--- src/rtl/mac_pe_dbuf_if.sv ---
// Bus bundle for one double-buffered MAC processing element: weight chain,
// activation/partial-sum stream, accumulation control and status.
interface mac_pe_dbuf_if #(
    parameter int A_BITWIDTH = 16,
    parameter int W_BITWIDTH = 8,
    parameter int P_BITWIDTH = 40,
    parameter int CNT_WIDTH  = 8
);
    logic                  w_load;
    logic [W_BITWIDTH-1:0] w_i;
    logic                  w_swap;
    logic [W_BITWIDTH-1:0] w_o;
    logic                  a_valid_i;
    logic [A_BITWIDTH-1:0] a_i;
    logic [P_BITWIDTH-1:0] p_i;
    logic                  a_valid_o;
    logic [A_BITWIDTH-1:0] a_o;
    logic                  p_valid_o;
    logic [P_BITWIDTH-1:0] p_o;
    logic                  acc_mode;
    logic [CNT_WIDTH-1:0]  acc_len;
    logic                  flush;
    logic                  ovf_o;

    modport master (
        output w_load, w_i, w_swap, a_valid_i, a_i, p_i, acc_mode, acc_len, flush,
        input  w_o, a_valid_o, a_o, p_valid_o, p_o, ovf_o
    );

    modport slave (
        input  w_load, w_i, w_swap, a_valid_i, a_i, p_i, acc_mode, acc_len, flush,
        output w_o, a_valid_o, a_o, p_valid_o, p_o, ovf_o
    );
endinterface

--- src/rtl/mac_pe_dbuf.sv ---
// Systolic MAC PE with shadow/active weight double buffer, pass-through or
// local multi-beat accumulation, and saturating partial sums.
module mac_pe_dbuf #(
    parameter int A_BITWIDTH = 16,
    parameter int W_BITWIDTH = 8,
    parameter int P_BITWIDTH = 40,
    parameter int CNT_WIDTH  = 8
) (
    input  logic          clk,
    input  logic          rst,
    mac_pe_dbuf_if.slave  bus
);
    localparam int PW = A_BITWIDTH + W_BITWIDTH;
    localparam logic signed [P_BITWIDTH-1:0] P_MAX = {1'b0, {(P_BITWIDTH-1){1'b1}}};
    localparam logic signed [P_BITWIDTH-1:0] P_MIN = {1'b1, {(P_BITWIDTH-1){1'b0}}};

    typedef enum logic {IDLE, ACC} state_t;

    state_t                        state_q, state_d;
    logic signed [W_BITWIDTH-1:0]  shadow_q, active_q;
    logic [A_BITWIDTH-1:0]         a_q;
    logic                          av_q;
    logic signed [P_BITWIDTH-1:0]  p_q, p_d;
    logic                          pv_q, pv_d;
    logic signed [P_BITWIDTH-1:0]  acc_q, acc_d;
    logic [CNT_WIDTH-1:0]          cnt_q, cnt_d;
    logic [CNT_WIDTH-1:0]          len_q, len_d;
    logic                          ovf_q, ovf_d;

    logic signed [PW-1:0]          prod;
    logic signed [P_BITWIDTH-1:0]  prod_ext;
    logic [P_BITWIDTH:0]           pass_sum;
    logic [P_BITWIDTH:0]           acc_sum;

    // Result MSB flags saturation; low P_BITWIDTH bits hold the clamped sum.
    function automatic logic [P_BITWIDTH:0] sat_add(
        input logic signed [P_BITWIDTH-1:0] x,
        input logic signed [P_BITWIDTH-1:0] y
    );
        logic [P_BITWIDTH:0] s;
        s = {x[P_BITWIDTH-1], x} + {y[P_BITWIDTH-1], y};
        if (s[P_BITWIDTH] != s[P_BITWIDTH-1]) begin
            return {1'b1, (s[P_BITWIDTH] ? P_MIN : P_MAX)};
        end
        return {1'b0, s[P_BITWIDTH-1:0]};
    endfunction

    always_comb begin
        prod     = $signed(bus.a_i) * active_q;
        prod_ext = P_BITWIDTH'(prod);
        pass_sum = sat_add($signed(bus.p_i), prod_ext);
        acc_sum  = sat_add(acc_q, prod_ext);
    end

    always_comb begin
        state_d = state_q;
        acc_d   = acc_q;
        cnt_d   = cnt_q;
        len_d   = len_q;
        ovf_d   = ovf_q;
        p_d     = '0;
        pv_d    = 1'b0;
        unique case (state_q)
            IDLE: begin
                if (bus.a_valid_i) begin
                    if (!bus.acc_mode) begin
                        p_d   = pass_sum[P_BITWIDTH-1:0];
                        pv_d  = 1'b1;
                        ovf_d = ovf_q | pass_sum[P_BITWIDTH];
                    end else if (bus.acc_len <= CNT_WIDTH'(1)) begin
                        p_d  = prod_ext;
                        pv_d = 1'b1;
                    end else begin
                        acc_d   = prod_ext;
                        cnt_d   = CNT_WIDTH'(1);
                        len_d   = bus.acc_len;
                        state_d = ACC;
                    end
                end
            end
            ACC: begin
                if (bus.a_valid_i) begin
                    acc_d = acc_sum[P_BITWIDTH-1:0];
                    cnt_d = cnt_q + CNT_WIDTH'(1);
                    ovf_d = ovf_q | acc_sum[P_BITWIDTH];
                end
                if (bus.flush || (bus.a_valid_i && (cnt_q + CNT_WIDTH'(1)) == len_q)) begin
                    p_d     = bus.a_valid_i ? acc_sum[P_BITWIDTH-1:0] : acc_q;
                    pv_d    = 1'b1;
                    acc_d   = '0;
                    cnt_d   = '0;
                    state_d = IDLE;
                end
            end
            default: state_d = IDLE;
        endcase
    end

    always_ff @(posedge clk) begin
        if (rst) begin
            state_q  <= IDLE;
            shadow_q <= '0;
            active_q <= '0;
            a_q      <= '0;
            av_q     <= 1'b0;
            p_q      <= '0;
            pv_q     <= 1'b0;
            acc_q    <= '0;
            cnt_q    <= '0;
            len_q    <= '0;
            ovf_q    <= 1'b0;
        end else begin
            state_q <= state_d;
            if (bus.w_load) shadow_q <= bus.w_i;
            if (bus.w_swap) active_q <= shadow_q;
            a_q   <= bus.a_valid_i ? bus.a_i : '0;
            av_q  <= bus.a_valid_i;
            p_q   <= p_d;
            pv_q  <= pv_d;
            acc_q <= acc_d;
            cnt_q <= cnt_d;
            len_q <= len_d;
            ovf_q <= ovf_d;
        end
    end

    assign bus.w_o       = shadow_q;
    assign bus.a_o       = a_q;
    assign bus.a_valid_o = av_q;
    assign bus.p_o       = p_q;
    assign bus.p_valid_o = pv_q;
    assign bus.ovf_o     = ovf_q;
endmodule

--- src/flat_wrapper.sv ---
// flat-port wrapper written by rule: the top's interface ports become plain ports
module mac_pe_dbuf_flat 
#(
    parameter int A_BITWIDTH = 16,
    parameter int W_BITWIDTH = 8,
    parameter int P_BITWIDTH = 40,
    parameter int CNT_WIDTH  = 8
)
  (clk, rst, bus_w_load, bus_w_i, bus_w_swap, bus_a_valid_i, bus_a_i, bus_p_i, bus_acc_mode, bus_acc_len, bus_flush, bus_w_o, bus_a_valid_o, bus_a_o, bus_p_valid_o, bus_p_o, bus_ovf_o);
  mac_pe_dbuf_if #(.A_BITWIDTH(A_BITWIDTH), .W_BITWIDTH(W_BITWIDTH), .P_BITWIDTH(P_BITWIDTH), .CNT_WIDTH(CNT_WIDTH)) bus_i ();
  input  logic clk;
  input  logic rst;
  input wire logic [$bits(bus_i.w_load)-1:0] bus_w_load;
  input wire logic [$bits(bus_i.w_i)-1:0] bus_w_i;
  input wire logic [$bits(bus_i.w_swap)-1:0] bus_w_swap;
  input wire logic [$bits(bus_i.a_valid_i)-1:0] bus_a_valid_i;
  input wire logic [$bits(bus_i.a_i)-1:0] bus_a_i;
  input wire logic [$bits(bus_i.p_i)-1:0] bus_p_i;
  input wire logic [$bits(bus_i.acc_mode)-1:0] bus_acc_mode;
  input wire logic [$bits(bus_i.acc_len)-1:0] bus_acc_len;
  input wire logic [$bits(bus_i.flush)-1:0] bus_flush;
  output wire logic [$bits(bus_i.w_o)-1:0] bus_w_o;
  output wire logic [$bits(bus_i.a_valid_o)-1:0] bus_a_valid_o;
  output wire logic [$bits(bus_i.a_o)-1:0] bus_a_o;
  output wire logic [$bits(bus_i.p_valid_o)-1:0] bus_p_valid_o;
  output wire logic [$bits(bus_i.p_o)-1:0] bus_p_o;
  output wire logic [$bits(bus_i.ovf_o)-1:0] bus_ovf_o;
  assign bus_i.w_load = bus_w_load;
  assign bus_i.w_i = bus_w_i;
  assign bus_i.w_swap = bus_w_swap;
  assign bus_i.a_valid_i = bus_a_valid_i;
  assign bus_i.a_i = bus_a_i;
  assign bus_i.p_i = bus_p_i;
  assign bus_i.acc_mode = bus_acc_mode;
  assign bus_i.acc_len = bus_acc_len;
  assign bus_i.flush = bus_flush;
  assign bus_w_o = bus_i.w_o;
  assign bus_a_valid_o = bus_i.a_valid_o;
  assign bus_a_o = bus_i.a_o;
  assign bus_p_valid_o = bus_i.p_valid_o;
  assign bus_p_o = bus_i.p_o;
  assign bus_ovf_o = bus_i.ovf_o;
  mac_pe_dbuf #(.A_BITWIDTH(A_BITWIDTH), .W_BITWIDTH(W_BITWIDTH), .P_BITWIDTH(P_BITWIDTH), .CNT_WIDTH(CNT_WIDTH)) u_core (.clk(clk), .rst(rst), .bus(bus_i));
endmodule
--- config.mk ---
export PLATFORM = asap7
export DESIGN_NAME = mac_pe_dbuf_flat
export DESIGN_NICKNAME = d
export VERILOG_FILES = /design/src/rtl/mac_pe_dbuf_if.sv /design/src/rtl/mac_pe_dbuf.sv /design/src/flat_wrapper.sv
export SDC_FILE = /design/constraint.sdc
export NUM_CORES = 1
export LEC_CHECK = 0
export BUFFER_PORTS_ARGS = -buffer_cell BUFx4_ASAP7_75t_R
export CAP_MARGIN = 10
export CORE_MARGIN = 0.75
export CORE_UTILIZATION = 35
export CORNER = TC
export DETAILED_ROUTE_END_ITERATION = 8
export GPL_TIMING_DRIVEN = 0
export PLACE_DENSITY = 0.56
export SLEW_MARGIN = 20
export SYNTH_ARGS = -nofsm -noshare
export SYNTH_HDL_FRONTEND = slang
export SYNTH_SLANG_ARGS = --single-unit
export TNS_END_PERCENT = 50
--- constraint.sdc ---
# times in ps, capacitances in fF
create_clock -name clk -period 4200 [get_ports clk]
set_input_delay 840 -clock clk [delete_from_list [all_inputs] [get_ports clk]]
set_output_delay 840 -clock clk [all_outputs]
set_load 2 [all_outputs]
--- asap7_excerpts/config.mk ---
# Some lines of asap7/config.mk
# A value set with ?= is a default, which the design's own settings replace.
export DONT_USE_CELLS          = *x1p*_ASAP7* *xp*_ASAP7*
export DONT_USE_CELLS          += SDF* ICG*
export PLACE_DENSITY ?= 0.60
export MIN_ROUTING_LAYER       ?= M2
export MIN_CLK_ROUTING_LAYER   ?= M4
export MAX_ROUTING_LAYER       ?= M7
--- asap7_excerpts/tech.lef ---
# Some lines of asap7/lef/asap7_tech_1x_201209.lef
LAYER M1
  TYPE ROUTING ;
  DIRECTION VERTICAL ;
  PITCH 0.036 ;
  WIDTH 0.018 ;
END M1
LAYER M2
  TYPE ROUTING ;
  DIRECTION HORIZONTAL ;
  WIDTH 0.018 ;
  PITCH 0.045 0.036 ;
END M2
LAYER M3
  TYPE ROUTING ;
  DIRECTION VERTICAL ;
  PITCH 0.036 ;
  WIDTH 0.018 ;
END M3
LAYER M4
  TYPE ROUTING ;
  DIRECTION HORIZONTAL ;
  PITCH 0.048 ;
  WIDTH 0.024 ;
END M4
LAYER M5
  TYPE ROUTING ;
  DIRECTION VERTICAL ;
  PITCH 0.048 ;
  WIDTH 0.024 ;
END M5
LAYER M6
  TYPE ROUTING ;
  DIRECTION HORIZONTAL ;
  PITCH 0.064 ;
  WIDTH 0.032 ;
END M6
LAYER M7
  TYPE ROUTING ;
  DIRECTION VERTICAL ;
  PITCH 0.064 ;
  WIDTH 0.032 ;
  TYPE ROUTING ;
  DIRECTION VERTICAL ;
END M7
# Some lines of asap7/lef/asap7sc7p5t_28_R_1x_220121a.lef
SITE asap7sc7p5t
  CLASS CORE ;
  SIZE 0.054 BY 0.270 ;
END asap7sc7p5t
--- asap7_excerpts/setRC.tcl ---
# Some lines of asap7/setRC.tcl
# kohm/um and fF/um, for estimates until the routed wires are extracted.
set_layer_rc -layer M2 -resistance 4.62311E-02 -capacitance 1.84542E-01
set_layer_rc -layer M3 -resistance 3.63251E-02 -capacitance 1.53955E-01
set_layer_rc -layer M4 -resistance 2.03083E-02 -capacitance 1.89434E-01
set_layer_rc -layer M5 -resistance 1.93005E-02 -capacitance 1.71593E-01
set_layer_rc -layer M6 -resistance 1.18619E-02 -capacitance 1.76146E-01
set_layer_rc -layer M7 -resistance 1.25311E-02 -capacitance 1.47030E-01
set_wire_rc -signal -resistance 3.23151E-02 -capacitance 1.73323E-01
set_wire_rc -clock -resistance 5.13971E-02 -capacitance 1.44549E-01
--- asap7_excerpts/cells.lib ---
/* Excerpt of the cell library that the flow read, with its values unchanged. It holds, for a
   selection of cell families, the type with the most total area after synthesis of the first run.
   It also covers part of the worst setup path after synthesis of the first run. Delay tables are
   given for some arcs of that path. Where several tables fit an arc's edges, the slowest sets its
   delay; tables that set no delay on this path are left out. All files have the units and
   conditions of the first. Everything else is left out. */
/* asap7/lib/NLDM/asap7sc7p5t_INVBUF_RVT_TT_nldm_220122.lib.gz */
library (asap7sc7p5t_INVBUF_RVT_TT_nldm_211120) {
  delay_model : table_lookup;
  capacitive_load_unit (1,ff);
  leakage_power_unit : "1pW";
  time_unit : "1ps";
  voltage_unit : "1V";
  nom_temperature : 25;
  nom_voltage : 0.7;
  operating_conditions (PVT_0P7V_25C) {
    process : 1;
    temperature : 25;
    voltage : 0.7;
  }
  cell (INVx1_ASAP7_75t_R) {
    area : 0.04374;
    leakage_power () {
      value : 51.1588;
    }
    pin (Y) {
      direction : output;
      function : "!A";
    }
    pin (A) {
      direction : input;
      capacitance : 0.619928;
    }
  }
}
/* asap7/lib/NLDM/asap7sc7p5t_SEQ_RVT_TT_nldm_220123.lib */
library (asap7sc7p5t_SEQ_RVT_TT_nldm_220123) {
  cell (DFFHQNx1_ASAP7_75t_R) {
    area : 0.2916;
    leakage_power () {
      value : 229.737;
    }
    pin (QN) {
      direction : output;
      function : "IQN";
    }
    pin (CLK) {
      direction : input;
      capacitance : 0.474736;
    }
    pin (D) {
      direction : input;
      capacitance : 0.558822;
    }
    ff (IQN,IQNN) {
      clocked_on : "CLK";
      next_state : "!D";
    }
  }
}
/* asap7/lib/NLDM/asap7sc7p5t_SIMPLE_RVT_TT_nldm_211120.lib.gz */
library (asap7sc7p5t_SIMPLE_RVT_TT_nldm_211120) {
  lu_table_template (delay_template_7x7_x1) {
    variable_1 : input_net_transition;
    variable_2 : total_output_net_capacitance;
  }
  cell (AND2x2_ASAP7_75t_R) {
    area : 0.08748;
    leakage_power () {
      value : 149.786;
    }
    pin (Y) {
      direction : output;
      function : "(A * B)";
    }
    pin (A) {
      direction : input;
      capacitance : 0.483326;
    }
    pin (B) {
      direction : input;
      capacitance : 0.526322;
    }
  }
  cell (FAx1_ASAP7_75t_R) {
    area : 0.20412;
    leakage_power () {
      value : 212.189;
    }
    pin (CON) {
      direction : output;
      function : "(!A * !B) + (!A * !CI) + (!B * !CI)";
      timing () {
        related_pin : "CI";
        timing_sense : negative_unate;
        timing_type : combinational;
        when : "(A * !B)";
        cell_fall (delay_template_7x7_x1) {
          index_1 ("5, 10, 20, 40, 80, 160, 320");
          index_2 ("0.72, 1.44, 2.88, 5.76, 11.52, 23.04, 46.08");
          values ( \
            "14.1164, 18.3907, 26.7797, 43.4338, 76.6163, 142.876, 275.386", \
            "15.781, 20.0678, 28.4641, 45.1133, 78.242, 144.532, 277.067", \
            "18.8853, 23.1991, 31.6901, 48.2413, 81.5051, 147.708, 280.161", \
            "24.4416, 29.6789, 38.1638, 54.9147, 88.1026, 154.165, 286.558", \
            "31.9266, 38.7484, 50.0536, 68.5818, 101.608, 168.002, 300.428", \
            "41.321, 50.6733, 65.5858, 90.7151, 128.481, 194.464, 326.891", \
            "53.2781, 65.7191, 86.0098, 119.375, 171.071, 249.173, 382.006" \
          );
        }
      }
    }
    pin (SN) {
      direction : output;
      function : "(A * B * !CI) + (A * !B * CI) + (!A * B * CI) + (!A * !B * !CI)";
    }
    pin (A) {
      direction : input;
      capacitance : 1.82696;
    }
    pin (B) {
      direction : input;
      capacitance : 1.99671;
    }
    pin (CI) {
      direction : input;
      capacitance : 1.49446;
    }
  }
  cell (OR3x1_ASAP7_75t_R) {
    area : 0.08748;
    pin (Y) {
      direction : output;
      function : "(A) + (B) + (C)";
      timing () {
        related_pin : "B";
        timing_sense : positive_unate;
        timing_type : combinational;
        cell_rise (delay_template_7x7_x1) {
          index_1 ("5, 10, 20, 40, 80, 160, 320");
          index_2 ("0.72, 1.44, 2.88, 5.76, 11.52, 23.04, 46.08");
          values ( \
            "13.835, 16.9088, 22.7416, 34.1775, 56.9089, 102.297, 192.989", \
            "15.564, 18.6326, 24.4727, 35.9151, 58.6513, 104.04, 194.734", \
            "18.5964, 21.6863, 27.5411, 39.0138, 61.7936, 107.149, 197.887", \
            "22.7478, 25.8686, 31.7771, 43.2836, 66.0511, 111.463, 202.177", \
            "28.2969, 31.4438, 37.3344, 48.8049, 71.7245, 117.19, 207.858", \
            "35.3496, 38.7073, 44.6286, 56.1119, 78.9543, 124.601, 215.412", \
            "43.5154, 47.1063, 53.3978, 64.7669, 87.5583, 133.073, 224.447" \
          );
        }
      }
    }
    pin (A) {
      direction : input;
      capacitance : 0.591509;
    }
    pin (B) {
      direction : input;
      capacitance : 0.553062;
    }
    pin (C) {
      direction : input;
      capacitance : 0.553348;
    }
  }
  cell (XNOR2x2_ASAP7_75t_R) {
    area : 0.16038;
    leakage_power () {
      value : 236.537;
    }
    pin (Y) {
      direction : output;
      function : "(A * B) + (!A * !B)";
    }
    pin (A) {
      direction : input;
      capacitance : 0.972655;
    }
    pin (B) {
      direction : input;
      capacitance : 0.940348;
    }
  }
}
Yosys cells after proc, flatten, opt, wreduce, memory -nomap -nowiden --
Index checks and enable logic that the tools add are counted. Widths: inputs -> output; s select.
Word-level totals: register bits 132, bits in latches 0, bits in writable memories 0, bits in read-only memories 0, bits of input ports 79, word-level logic and storage cells 76, memories 0
Cells by class: $add $sub $neg 3, $mul 1, divide/modulo/power cells 0, magnitude comparators 1, equal/unequal tests 9, shift-type cells 0, multiplexer cells 39, bitwise operators 5, reduce and logical (&&, ||, !) cells 7
Operators with widths (count):
- $mux 40 | 11
- $mux 41 | 4
- $pmux 40 s2 | 2
- $add 40x24->41 | 2
- $mux 8 | 5
- $mul 16x8->24 | 1
- $pmux 8 s2 | 1
- $mux 1 | 13
- $ne 2x2->1 const B | 5
- $add 8x1->8 const B | 1
- $eq 8x8->1 | 1
- $le 8x1->1 const B | 1
- $reduce_and 4->1 | 2
- $pmux 1 s2 | 3
- $reduce_and 3->1 | 2
- $ne 3x3->1 const B | 1
- $not 1->1 | 3
- $ne 1x1->1 | 2
- $or 1x1->1 | 2
- $reduce_or 2->1 | 1
- $logic_and 1x1->1 | 1
- $logic_or 1x1->1 | 1

Logic depth before layout (Yosys ltp) --
Gate-level depths: netlist of the first run.
depth in word-level cells 9, mapped depth 40

Least setup slack after synthesis of the first run --
No wires, ideal clock.
kind input to register, start in bus_a_i[3], end reg u_core.acc_q[24], setup time 20.2 ps, arrival 1977.0 ps, slack 2202.8 ps, cell stages on the path 36, buffers on the path 4, path through BUFx2 > NAND2x1 > XNOR2x2 > FAx1 > XOR2x2 > FAx1 > OR2x2 > INVx1 > NAND2x1 > FAx1 > BUFx2 > MAJx2 > INVx1 > MAJx2 > OA211x2 > AO21x1 > OR3x2 > OA222x2 > AO221x1 > AO221x1 > AND2x2 > OA31x2 > OA211x2 > OA22x2 > AND5x1 > OA21x2 > NOR2x1 > FAx1 > BUFx2 > INVx1 > AO21x1 > BUFx2 > OR3x1 > AND3x1 > AO21x1 > OA211x2
On the way: word-level cells in the longest chain between the ends 8, elaborated cells on any way between the ends 13
Ends and longest elaborated chain:
- start: declaration | line flat_wrapper.sv:17 | input wire logic [$bits(bus_i.a_i)-1:0] bus_a_i;
- $mul 16x8->24 (*) | line mac_pe_dbuf.sv:49 | prod = $signed(bus.a_i) * active_q;
- $add 40x24->41 | line mac_pe_dbuf.sv:41 | s = {x[P_BITWIDTH-1], x} + {y[P_BITWIDTH-1], y};
- $mux 40 / $ne 1x1->1 (equally long branches) | line mac_pe_dbuf.sv:43, mac_pe_dbuf.sv:42
- $mux 41 / $mux 1 (equally long branches) | line mac_pe_dbuf.sv:42 | if (s[P_BITWIDTH] != s[P_BITWIDTH-1]) begin
- $mux 41 | line mac_pe_dbuf.sv:45 | return {1'b0, s[P_BITWIDTH-1:0]};
- $mux 40 | line mac_pe_dbuf.sv:82 | if (bus.a_valid_i) begin
- $mux 40 | line mac_pe_dbuf.sv:87 | if (bus.flush || (bus.a_valid_i && (cnt_q + CNT_WIDTH'(1)) == len_q)) begin
- $pmux 40 s2 (*) | line mac_pe_dbuf.sv:63 | unique case (state_q)
- end signal: assignment | line mac_pe_dbuf.sv:108 | acc_q <= '0;
- end signal: assignment | line mac_pe_dbuf.sv:120 | acc_q <= acc_d;
- end: declaration | line mac_pe_dbuf.sv:25 | logic signed [P_BITWIDTH-1:0] acc_q, acc_d;
Mark *: on every way between the ends. The rest lies on a longest branch, timed or not. The select of a mux whose other input is x is not followed. A chain may end at the register's enable or synchronous reset.

Final worst setup path of the first run --
start in bus_a_i[4], end reg u_core.p_q[27] (netlist: u_core.bus.p_o[27])
On the way: word-level cells in the longest chain between the ends 8, elaborated cells on any way between the ends 19
Ends and longest elaborated chain:
- $mul 16x8->24 (*) | line mac_pe_dbuf.sv:49
- $add 40x24->41 | line mac_pe_dbuf.sv:41
- $mux 40 / $ne 1x1->1 (equally long branches) | line mac_pe_dbuf.sv:43, mac_pe_dbuf.sv:42
- $mux 41 / $mux 1 (equally long branches) | line mac_pe_dbuf.sv:42
- $mux 41 | line mac_pe_dbuf.sv:45
- $mux 40, on equally long branches
- $mux 40, on equally long branches | line mac_pe_dbuf.sv:87, mac_pe_dbuf.sv:65
- $pmux 40 s2 (*) | line mac_pe_dbuf.sv:63
- end signal: assignment | line mac_pe_dbuf.sv:118 | p_q <= p_d;
- end: declaration | line mac_pe_dbuf.sv:23 | logic signed [P_BITWIDTH-1:0] p_q, p_d;
Marks and branches as above.

Use of the excerpt's cells after synthesis of the first run --
Instances and area:
- DFFHQNx1 | count 132, area 38.491 um^2
- FAx1 | count 103, area 21.024 um^2
- XNOR2x2 | count 123, area 19.727 um^2
- AND2x2 | count 192, area 16.796 um^2
- INVx1 | count 326, area 14.259 um^2
- OR3x1 | count 46, area 4.024 um^2
- other types (42) | count 1198, area 128.814 um^2
- total | count 2120, area 243.136 um^2

Slew, load and delay along the worst setup path after synthesis of the first run --
No wires, ideal clock.
Launch: kind input to register, arrival at the input port 840.0 ps
Arcs:
- BUFx2 | pins A -> Y, edge in and out fall -> fall, input transition 0.0 ps, fanout 10, load capacitance 7.39 fF, arc delay 27.8 ps
- NAND2x1 | pins B -> Y, edge in and out fall -> rise, input transition 29.0 ps, fanout 1, load capacitance 0.97 fF, arc delay 16.7 ps
- XNOR2x2 | pins A -> Y, edge in and out rise -> fall, input transition 20.4 ps, fanout 1, load capacitance 1.49 fF, arc delay 38.8 ps
- FAx1 | pins CI -> SN, edge in and out fall -> fall, input transition 12.2 ps, fanout 2, load capacitance 1.92 fF, arc delay 61.6 ps
- XOR2x2 | pins A -> Y, edge in and out fall -> rise, input transition 46.8 ps, fanout 1, load capacitance 1.49 fF, arc delay 43.6 ps
- FAx1 | pins CI -> CON, edge in and out rise -> fall, input transition 13.9 ps, fanout 4, load capacitance 4.11 fF, arc delay 36.8 ps
- FAx1 | pins CON -> SN, edge in and out fall -> rise, input transition 63.6 ps, fanout 2, load capacitance 1.09 fF, arc delay 29.4 ps
- OR2x2 | pins B -> Y, edge in and out rise -> rise, input transition 45.4 ps, fanout 3, load capacitance 2.32 fF, arc delay 31.6 ps
- INVx1 | pins A -> Y, edge in and out rise -> fall, input transition 15.9 ps, fanout 4, load capacitance 3.00 fF, arc delay 17.4 ps
- NAND2x1 | pins B -> Y, edge in and out fall -> rise, input transition 23.0 ps, fanout 1, load capacitance 1.82 fF, arc delay 19.3 ps
- FAx1 | pins A -> CON, edge in and out rise -> fall, input transition 26.3 ps, fanout 3, load capacitance 2.44 fF, arc delay 30.3 ps
- FAx1 | pins CON -> SN, edge in and out fall -> rise, input transition 63.1 ps, fanout 1, load capacitance 0.53 fF, arc delay 24.0 ps
- (+14 left out)
- AND5x1 | pins D -> Y, edge in and out fall -> fall, input transition 10.7 ps, fanout 1, load capacitance 0.58 fF, arc delay 23.7 ps
- OA21x2 | pins A2 -> Y, edge in and out fall -> fall, input transition 8.4 ps, fanout 1, load capacitance 1.01 fF, arc delay 23.7 ps
- NOR2x1 | pins B -> Y, edge in and out fall -> rise, input transition 10.3 ps, fanout 1, load capacitance 1.49 fF, arc delay 13.0 ps
- FAx1 | pins CI -> SN, edge in and out rise -> fall, input transition 17.8 ps, fanout 1, load capacitance 0.53 fF, arc delay 36.7 ps
- BUFx2 | pins A -> Y, edge in and out fall -> fall, input transition 25.7 ps, fanout 9, load capacitance 7.90 fF, arc delay 37.6 ps
- INVx1 | pins A -> Y, edge in and out fall -> rise, input transition 30.8 ps, fanout 5, load capacitance 4.57 fF, arc delay 31.7 ps
- AO21x1 | pins A2 -> Y, edge in and out rise -> rise, input transition 45.2 ps, fanout 5, load capacitance 2.75 fF, arc delay 34.9 ps
- BUFx2 | pins A -> Y, edge in and out rise -> rise, input transition 28.7 ps, fanout 10, load capacitance 9.23 fF, arc delay 40.9 ps
- OR3x1 | pins B -> Y, edge in and out rise -> rise, input transition 44.0 ps, fanout 1, load capacitance 0.59 fF, arc delay 22.7 ps
- AND3x1 | pins A -> Y, edge in and out rise -> rise, input transition 9.5 ps, fanout 2, load capacitance 0.97 fF, arc delay 24.4 ps
- AO21x1 | pins A2 -> Y, edge in and out rise -> rise, input transition 15.0 ps, fanout 1, load capacitance 0.39 fF, arc delay 18.3 ps
- OA211x2 | pins B -> Y, edge in and out rise -> rise, input transition 8.7 ps, fanout 1, load capacitance 0.56 fF, arc delay 25.3 ps
End of the path: arrival 1977.0 ps, required time 4179.8 ps, slack 2202.8 ps

==> impl_metrics.tcl, run 1 <==
set metrics [dict create \
    initial_core_util_pct 35.3 \
    firstDrtPassIters 4 \
    final_common_cell "INVx1" \
    synth_cell_types 48 \
    ctsHtreeMaxLevel 4 \
    drv_slew 0 \
    vdd_drop_max_mv 0.544 \
    chipHeight_um 27.9 \
    vias 19900 \
    crit_type "in2reg" \
    syn-cell-area_um2 243 \
    wl_um 7060 \
    io-pin-count 146 \
    async_flop_share_pct 0 \
    postCtsSetupBuffers 0 \
    clock_latency_ps 85 \
    postCtsResizedCells 0 \
    timing.critical_path.buf_inv 11 \
    setup_viol 0 \
    post-dp-hpwl_um 5710 \
    final_nets 2457 \
    syn-num-nets 2302 \
    grt_setup_unrepaired "false" \
    p_per_area_mw_per_mm2 1330 \
    fp-row-count 97 \
    grt_usage_pct 10.9 \
    cts_made_buffers 17 \
    cts-hold-fix-buffers 0 \
    cts.path.max_buffers 2 \
    layout-drive-gt1-share_pct 42.5 \
    cts.sinks 132 \
    crit_top_cell "BUFx2" \
    fp.coreArea_um2 689 \
    final_design_area_no_fill_um2 273 \
    drc 0 \
    min_period_ps 2101 \
    startpoint_type "input pin" \
    viasPerCell 7.85 \
    slew_headroom_pct 33.9 \
    routedWlPerCell_um 2.79 \
    grt-ovfl-total 0 \
    syn_inst 2120 \
    end_kind "flip-flop" \
    ys_seq_area_share_pct 15.8 \
    hp-class "reg2reg" \
    drt_iter0_drc 665 \
    synth_area_leaders "DFFHQNx1 (16%), FAx1 (8.6%), XNOR2x2 (8.1%)" \
    n_antenna_cell 0 \
    grt_start_max_net_pins 17 \
    die_w_um 27.9 \
    grt_first_pass_wirelength_um 10400 \
    route.m3.wl_um 3530 \
    hold_violations 0 \
    status "complete, no violations" \
    fillCellCount 3521 \
    worst_pin_slew_ps 211 \
    dieArea_um2 776 \
    yosys_warnings 1 \
    ant_nets 0 \
    yosysTopAreaCell "DFFHQNx1" \
    detail_route.wirelength.m2_um 2600 \
    cts_root_buf "BUFx8" \
    place_area_um2 264 \
    final_cell_mix "INVx1 (326), AND2x2 (192), AO21x1 (137), BUFx4 (136), BUFx2 (135)" \
    syn_to_final_growth_pct 12.5 \
    wl_m4_um 683 \
    required_ps 4269 \
    crit_fanout 10 \
    crit_slowest_cell "FAx1" \
    path_clk_slew_ps 14 \
    slowest_delay_ps 114 \
    ys_ff_latch 132 \
    gp_congestion 0.611 \
    finalClockSkew_ps 8.74 \
    leakagePower_nw 234 \
    cts_tree "built" \
    final.setup.tns_ps 0 \
    grt_pass1_vias 18200 \
    fin_crit_sh_pct 50.0 \
    avgSynthCellArea_um2 0.115 \
    crit_arrival_ps 2170 \
    synth-main-ff-cell "DFFHQNx1" \
    top_layer_used "M7" \
    drv_cap 0 \
    timing.fmax_ghz 0.476 \
    port_buffers 136 \
    synth_top_area_share_pct 15.8 \
    critPathTopFamily "compound AO/OA/AOI/OAI gates" \
]
[per-layer routing]
metal  track usage (%)  vias up
M7              0.0868        -
M6              0.0243        4
M5                2.78        6
M4                3.04      170
M3                23.1     1322
M2                24.1    11100
M1                   -     7277
[kinds of logic after synthesis]
group                      count (synthesis)  share of synthesized area, %
and+or+nand+nor                          653                          24.7
AOI/OAI and AO/OA                        544                          26.6
DFF                                      132                          15.8
xor gates and xnor gates                 178                          11.8
buffers and inverters                    464                          10.0
adders and majority gates                149                          11.1
[final timing paths]
path | startpoint | end | slack [ps] | cells after the start
worst max register to register | u_core.active_q[0]$_SDFFE_PP0P_ | u_core.bus.p_o[27]$_SDFF_PP0_ | 2718 | 36
worst max-delay path | bus_a_i[4] | u_core.bus.p_o[27]$_SDFF_PP0_ | 2099 | 34
worst min-delay path | u_core.cnt_q[3]$_SDFFE_PP0P_ | u_core.cnt_q[3]$_SDFFE_PP0P_ | 75 | 2
worst min register to register | u_core.cnt_q[3]$_SDFFE_PP0P_ | u_core.cnt_q[3]$_SDFFE_PP0P_ | 75 | 2
[flip-flops by register name, summed over array words and instances (netlist names), 8 cells and up]
| name | cells |
|---|---|
| u_core.acc_q | 40 |
| u_core.active_q | 8 |
| u_core.cnt_q | 8 |
| u_core.bus.a_o | 16 |
| u_core.bus.w_o | 8 |
| u_core.len_q | 8 |
| u_core.bus.p_o | 40 |
[synth_stat cells (27+ instances only)]
master / count
INVx1: 326
AND2x2: 192
AO21x1: 137
BUFx2: 135
DFFHQNx1: 132
XNOR2x2: 123
NAND2x1: 118
FAx1: 103
AND3x1: 90
OA211x2: 86
OA21x2: 83
NOR2x1: 70
XOR2x2: 49
AO221x1: 47
MAJx2: 46
OR3x1: 46
AO32x1: 45
OR2x2: 42
OAI21x1: 30
AND4x1: 29
AOI21x1: 27
OR4x1: 27
[metrics by stage]
step	hold WS, ps	instances	util [%]	power (mW)	setup slack, ps
after detailed placement	74.9	2499	38.3	0.308	2026
final	75.4	2531	39.7	0.364	2099
after global placement	73.3	2499	38.3	0.306	2034
after global routing	78.3	2531	39.7	0.375	2059
after CTS	75.5	2531	39.7	0.363	2113
after floorplan	71.5	2120	-	0.270	2203
[worst register-to-register path: cells and delay by family (launching register included)]
| family | cells | stage delay, ps |
|---|---|---|
| simple gates | 5 | 123 |
| flops | 1 | 82 |
| fa+ha+maj | 5 | 269 |
| buf+inv | 14 | 538 |
| xor+xnor | 1 | 68 |
| compound gates | 11 | 391 |
[power by group]
group	total, mW	internal [mW]	leakage [nW]	switching [mW]
combinational	0.260	0.126	192	0.135
clock	0.0552	0.0330	11.5	0.0222
sequential	0.0488	0.0455	29.6	0.00326
total	0.364	0.204	234	0.160
[layout make-up]
| type | instances | area [µm²] | area share (%) |
|---|---|---|---|
| Timing Repair Buffer | 136 | 13.9 | 5.08 |
| Buffer | 137 | 10.0 | 3.66 |
| Clock inverter | 12 | 3.32 | 1.22 |
| Sequential cell | 132 | 38.5 | 14.1 |
| Inverter | 327 | 14.3 | 5.24 |
| Multi-Input combinational cell | 1524 | 180 | 65.9 |
| Clock buffer | 20 | 6.07 | 2.22 |
| Tap cell | 243 | 7.09 | 2.59 |
Power figures use the tool's default switching activity.
==> run 2: changes to the inputs <==
Settings changed: PLACE_DENSITY 0.56 to 0.58.
Clock period 4200 ps to 1835 ps, I/O delays scaled along.
==> run 2 against run 1 <==
Against the previous run: combinational power grew 130%; clock skew grew 10 ps; die area is the same; sequential share of layout area grew 0.063 points; largest cell class unchanged; clock-buffer cell count is the same; flip-flop and latch count is the same; critical path depth grew 1; worst setup slack lost 1900 ps.
==> impl_metrics.tcl, run 2 (synthesis gave the netlist of run 1 again) <==
set metrics [dict create \
    p_sw_share_pct 43.6 \
    setup_ws_ps 194 \
    place_ws_ps 128 \
    slew_headroom_pct 35.2 \
    wl_um 6760 \
    detail_route.wirelength.m2_um 2520 \
    cp.depth 35 \
    final_nets 2457 \
    grt_setup_unrepaired "false" \
    cts_root_buf "BUFx8" \
    min_period_ps 1641 \
    drv_slew 0 \
    grt_start_max_net_pins 17 \
    clkPwrFrac_pct 14.7 \
    drc 0 \
    fp-row-count 97 \
    vias 19900 \
    syn_to_final_growth_pct 12.0 \
    die_w_um 27.9 \
    critPathCapture "u_core.acc_q[20]$_SDFFE_PP0P_" \
    grt_usage_pct 10.5 \
    reg2reg_from "u_core.active_q[0]$_SDFFE_PP0P_" \
    grt_pass1_vias 17900 \
    final_cell_mix "INVx1 (326), AND2x2 (192), AO21x1 (137), BUFx4 (136), BUFx2 (135)" \
    rr_endpoint "u_core.acc_q[20]$_SDFFE_PP0P_" \
    crit_top_cell "FAx1" \
    cts_made_buffers 17 \
    min-delay-start "u_core.cnt_q[7]$_SDFFE_PP0P_" \
    utilization_pct 39.5 \
    p_seq_share_pct 13.6 \
    drt_iter0_drc 527 \
    timing.fmax_ghz 0.609 \
    cts-hold-fix-buffers 0 \
    fin_crit_sh_pct 89.4 \
    vdd_drop_max_mv 1.29 \
    initial_core_util_pct 35.3 \
    fp.coreArea_um2 689 \
    postCtsSetupBuffers 0 \
    layout-drive-gt1-share_pct 42.5 \
    slowest_delay_ps 96 \
    viasPerCell 7.88 \
    firstDrtPassIters 4 \
    setup_viol 0 \
    cp-startpoint "bus_a_i[0]" \
    pwr-share-comb_pct 71.7 \
    p_per_area_mw_per_mm2 3010 \
    clock_latency_ps 94 \
    final.setup.tns_ps 0 \
    route.m3.wl_um 3370 \
    ctsHtreeMaxLevel 4 \
    crit_slowest_cell "FAx1" \
    grt_first_pass_wirelength_um 10100 \
    end_kind "flip-flop" \
    ant_nets 0 \
    hold_violations 0 \
    crit_arrival_ps 1702 \
    netSwitchingPower_mw 0.358 \
    cts.sinks 132 \
    cts.path.max_buffers 2 \
    gp_congestion 0.618 \
    path_clk_slew_ps 14 \
    crit_fanout 10 \
    n_antenna_cell 0 \
    post-dp-hpwl_um 5420 \
    wl_m4_um 636 \
    routedWlPerCell_um 2.67 \
    r2r_cells 36 \
    postCtsResizedCells 0 \
    leakagePower_nw 233 \
    worst_pin_slew_ps 207 \
    drv_cap 0 \
    rrSetupSlack_ps 357 \
    grt-ovfl-total 0 \
    finalClockSkew_ps 19.1 \
    port_buffers 136 \
    io-pin-count 146 \
    status "complete, no violations" \
    timing.critical_path.buf_inv 8 \
    intPower_mw 0.463 \
    required_ps 1896 \
    crit_type "in2reg" \
    hp-class "reg2reg" \
    final_common_cell "INVx1" \
    dieArea_um2 776 \
    startpoint_type "input pin" \
    cts_tree "built" \
    critPathTopFamily "compound AO/OA/AOI/OAI gates" \
    chipHeight_um 27.9 \
]
==> run 2: changes by cell type in the layout (fill, tap and decap cells not counted) <==
cell          change
BUFx24            -1
BUFx10            +1
INVx5             +1
CKINVDCx8         -1
INVx8             +1
INVx3             +2
CKINVDCx6p67      -3
==> run 2: power groups by stage <==
| stage | Combinational, mW | Clock (mW) | Sequential (mW) |
|---|---|---|---|
| detailed placement | 0.585 | 0 | 0.114 |
| finish | 0.589 | 0.120 | 0.112 |
| global route | 0.612 | 0.126 | 0.112 |
| CTS | 0.586 | 0.122 | 0.112 |
| global placement | 0.581 | 0 | 0.114 |
| floorplan | 0.504 | 0 | 0.113 |
==> run 2: area by class of cell <==
type	count	area, µm²
tap	243	7.09
clock inverter	12	2.35
fill	3444	416
timing repair buffer	136	13.9
multi-input combinational	1524	180
clock buffer	20	5.83
buffer	137	10.0
sequential	132	38.5
inverter	327	14.3
==> run 2: worst min-delay path by stage <==
stage,end,depth (start not counted)
2_1_floorplan,u_core.cnt_q[7]$_SDFFE_PP0P_,2
3_3_place_gp,u_core.cnt_q[7]$_SDFFE_PP0P_,2
3_5_place_dp,u_core.cnt_q[7]$_SDFFE_PP0P_,2
4_1_cts,u_core.cnt_q[7]$_SDFFE_PP0P_,2
5_1_grt,u_core.cnt_q[7]$_SDFFE_PP0P_,2
6_report,u_core.cnt_q[7]$_SDFFE_PP0P_,2
==> run 2: per-layer routing <==
| metal | GRT usage [%] | part of all wire, % |
|---|---|---|
| M2 | 24.0 | 37 |
| M3 | 21.9 | 50 |
| M4 | 2.51 | 9.4 |
| M5 | 2.72 | 3.3 |
| M6 | 0 | 0 |
| M7 | 0 | 0.10 |
==> run 2: through the flow <==
stage | area, µm² | instances | hold WS [ps] | total power, mW
final | 272 | 2531 | 75.7 | 0.821
after global routing | 272 | 2531 | 78.1 | 0.850
after CTS | 272 | 2531 | 75.1 | 0.820
after detailed placement | 264 | 2499 | 74.9 | 0.699
after global placement | 264 | 2499 | 73.2 | 0.695
after floorplan | 243 | 2120 | 71.5 | 0.617
==> run 2: worst register-to-register path: cells and delay by family, from the launching register on <==
kind / cells / stage delay (ps)
adder cells (fa/ha/maj): 5 / 276
AO/OA/AOI/OAI: 12 / 383
XOR/XNOR: 1 / 68
buffers and inverters: 14 / 538
flip-flops: 1 / 84
AND/OR/NAND/NOR: 4 / 111
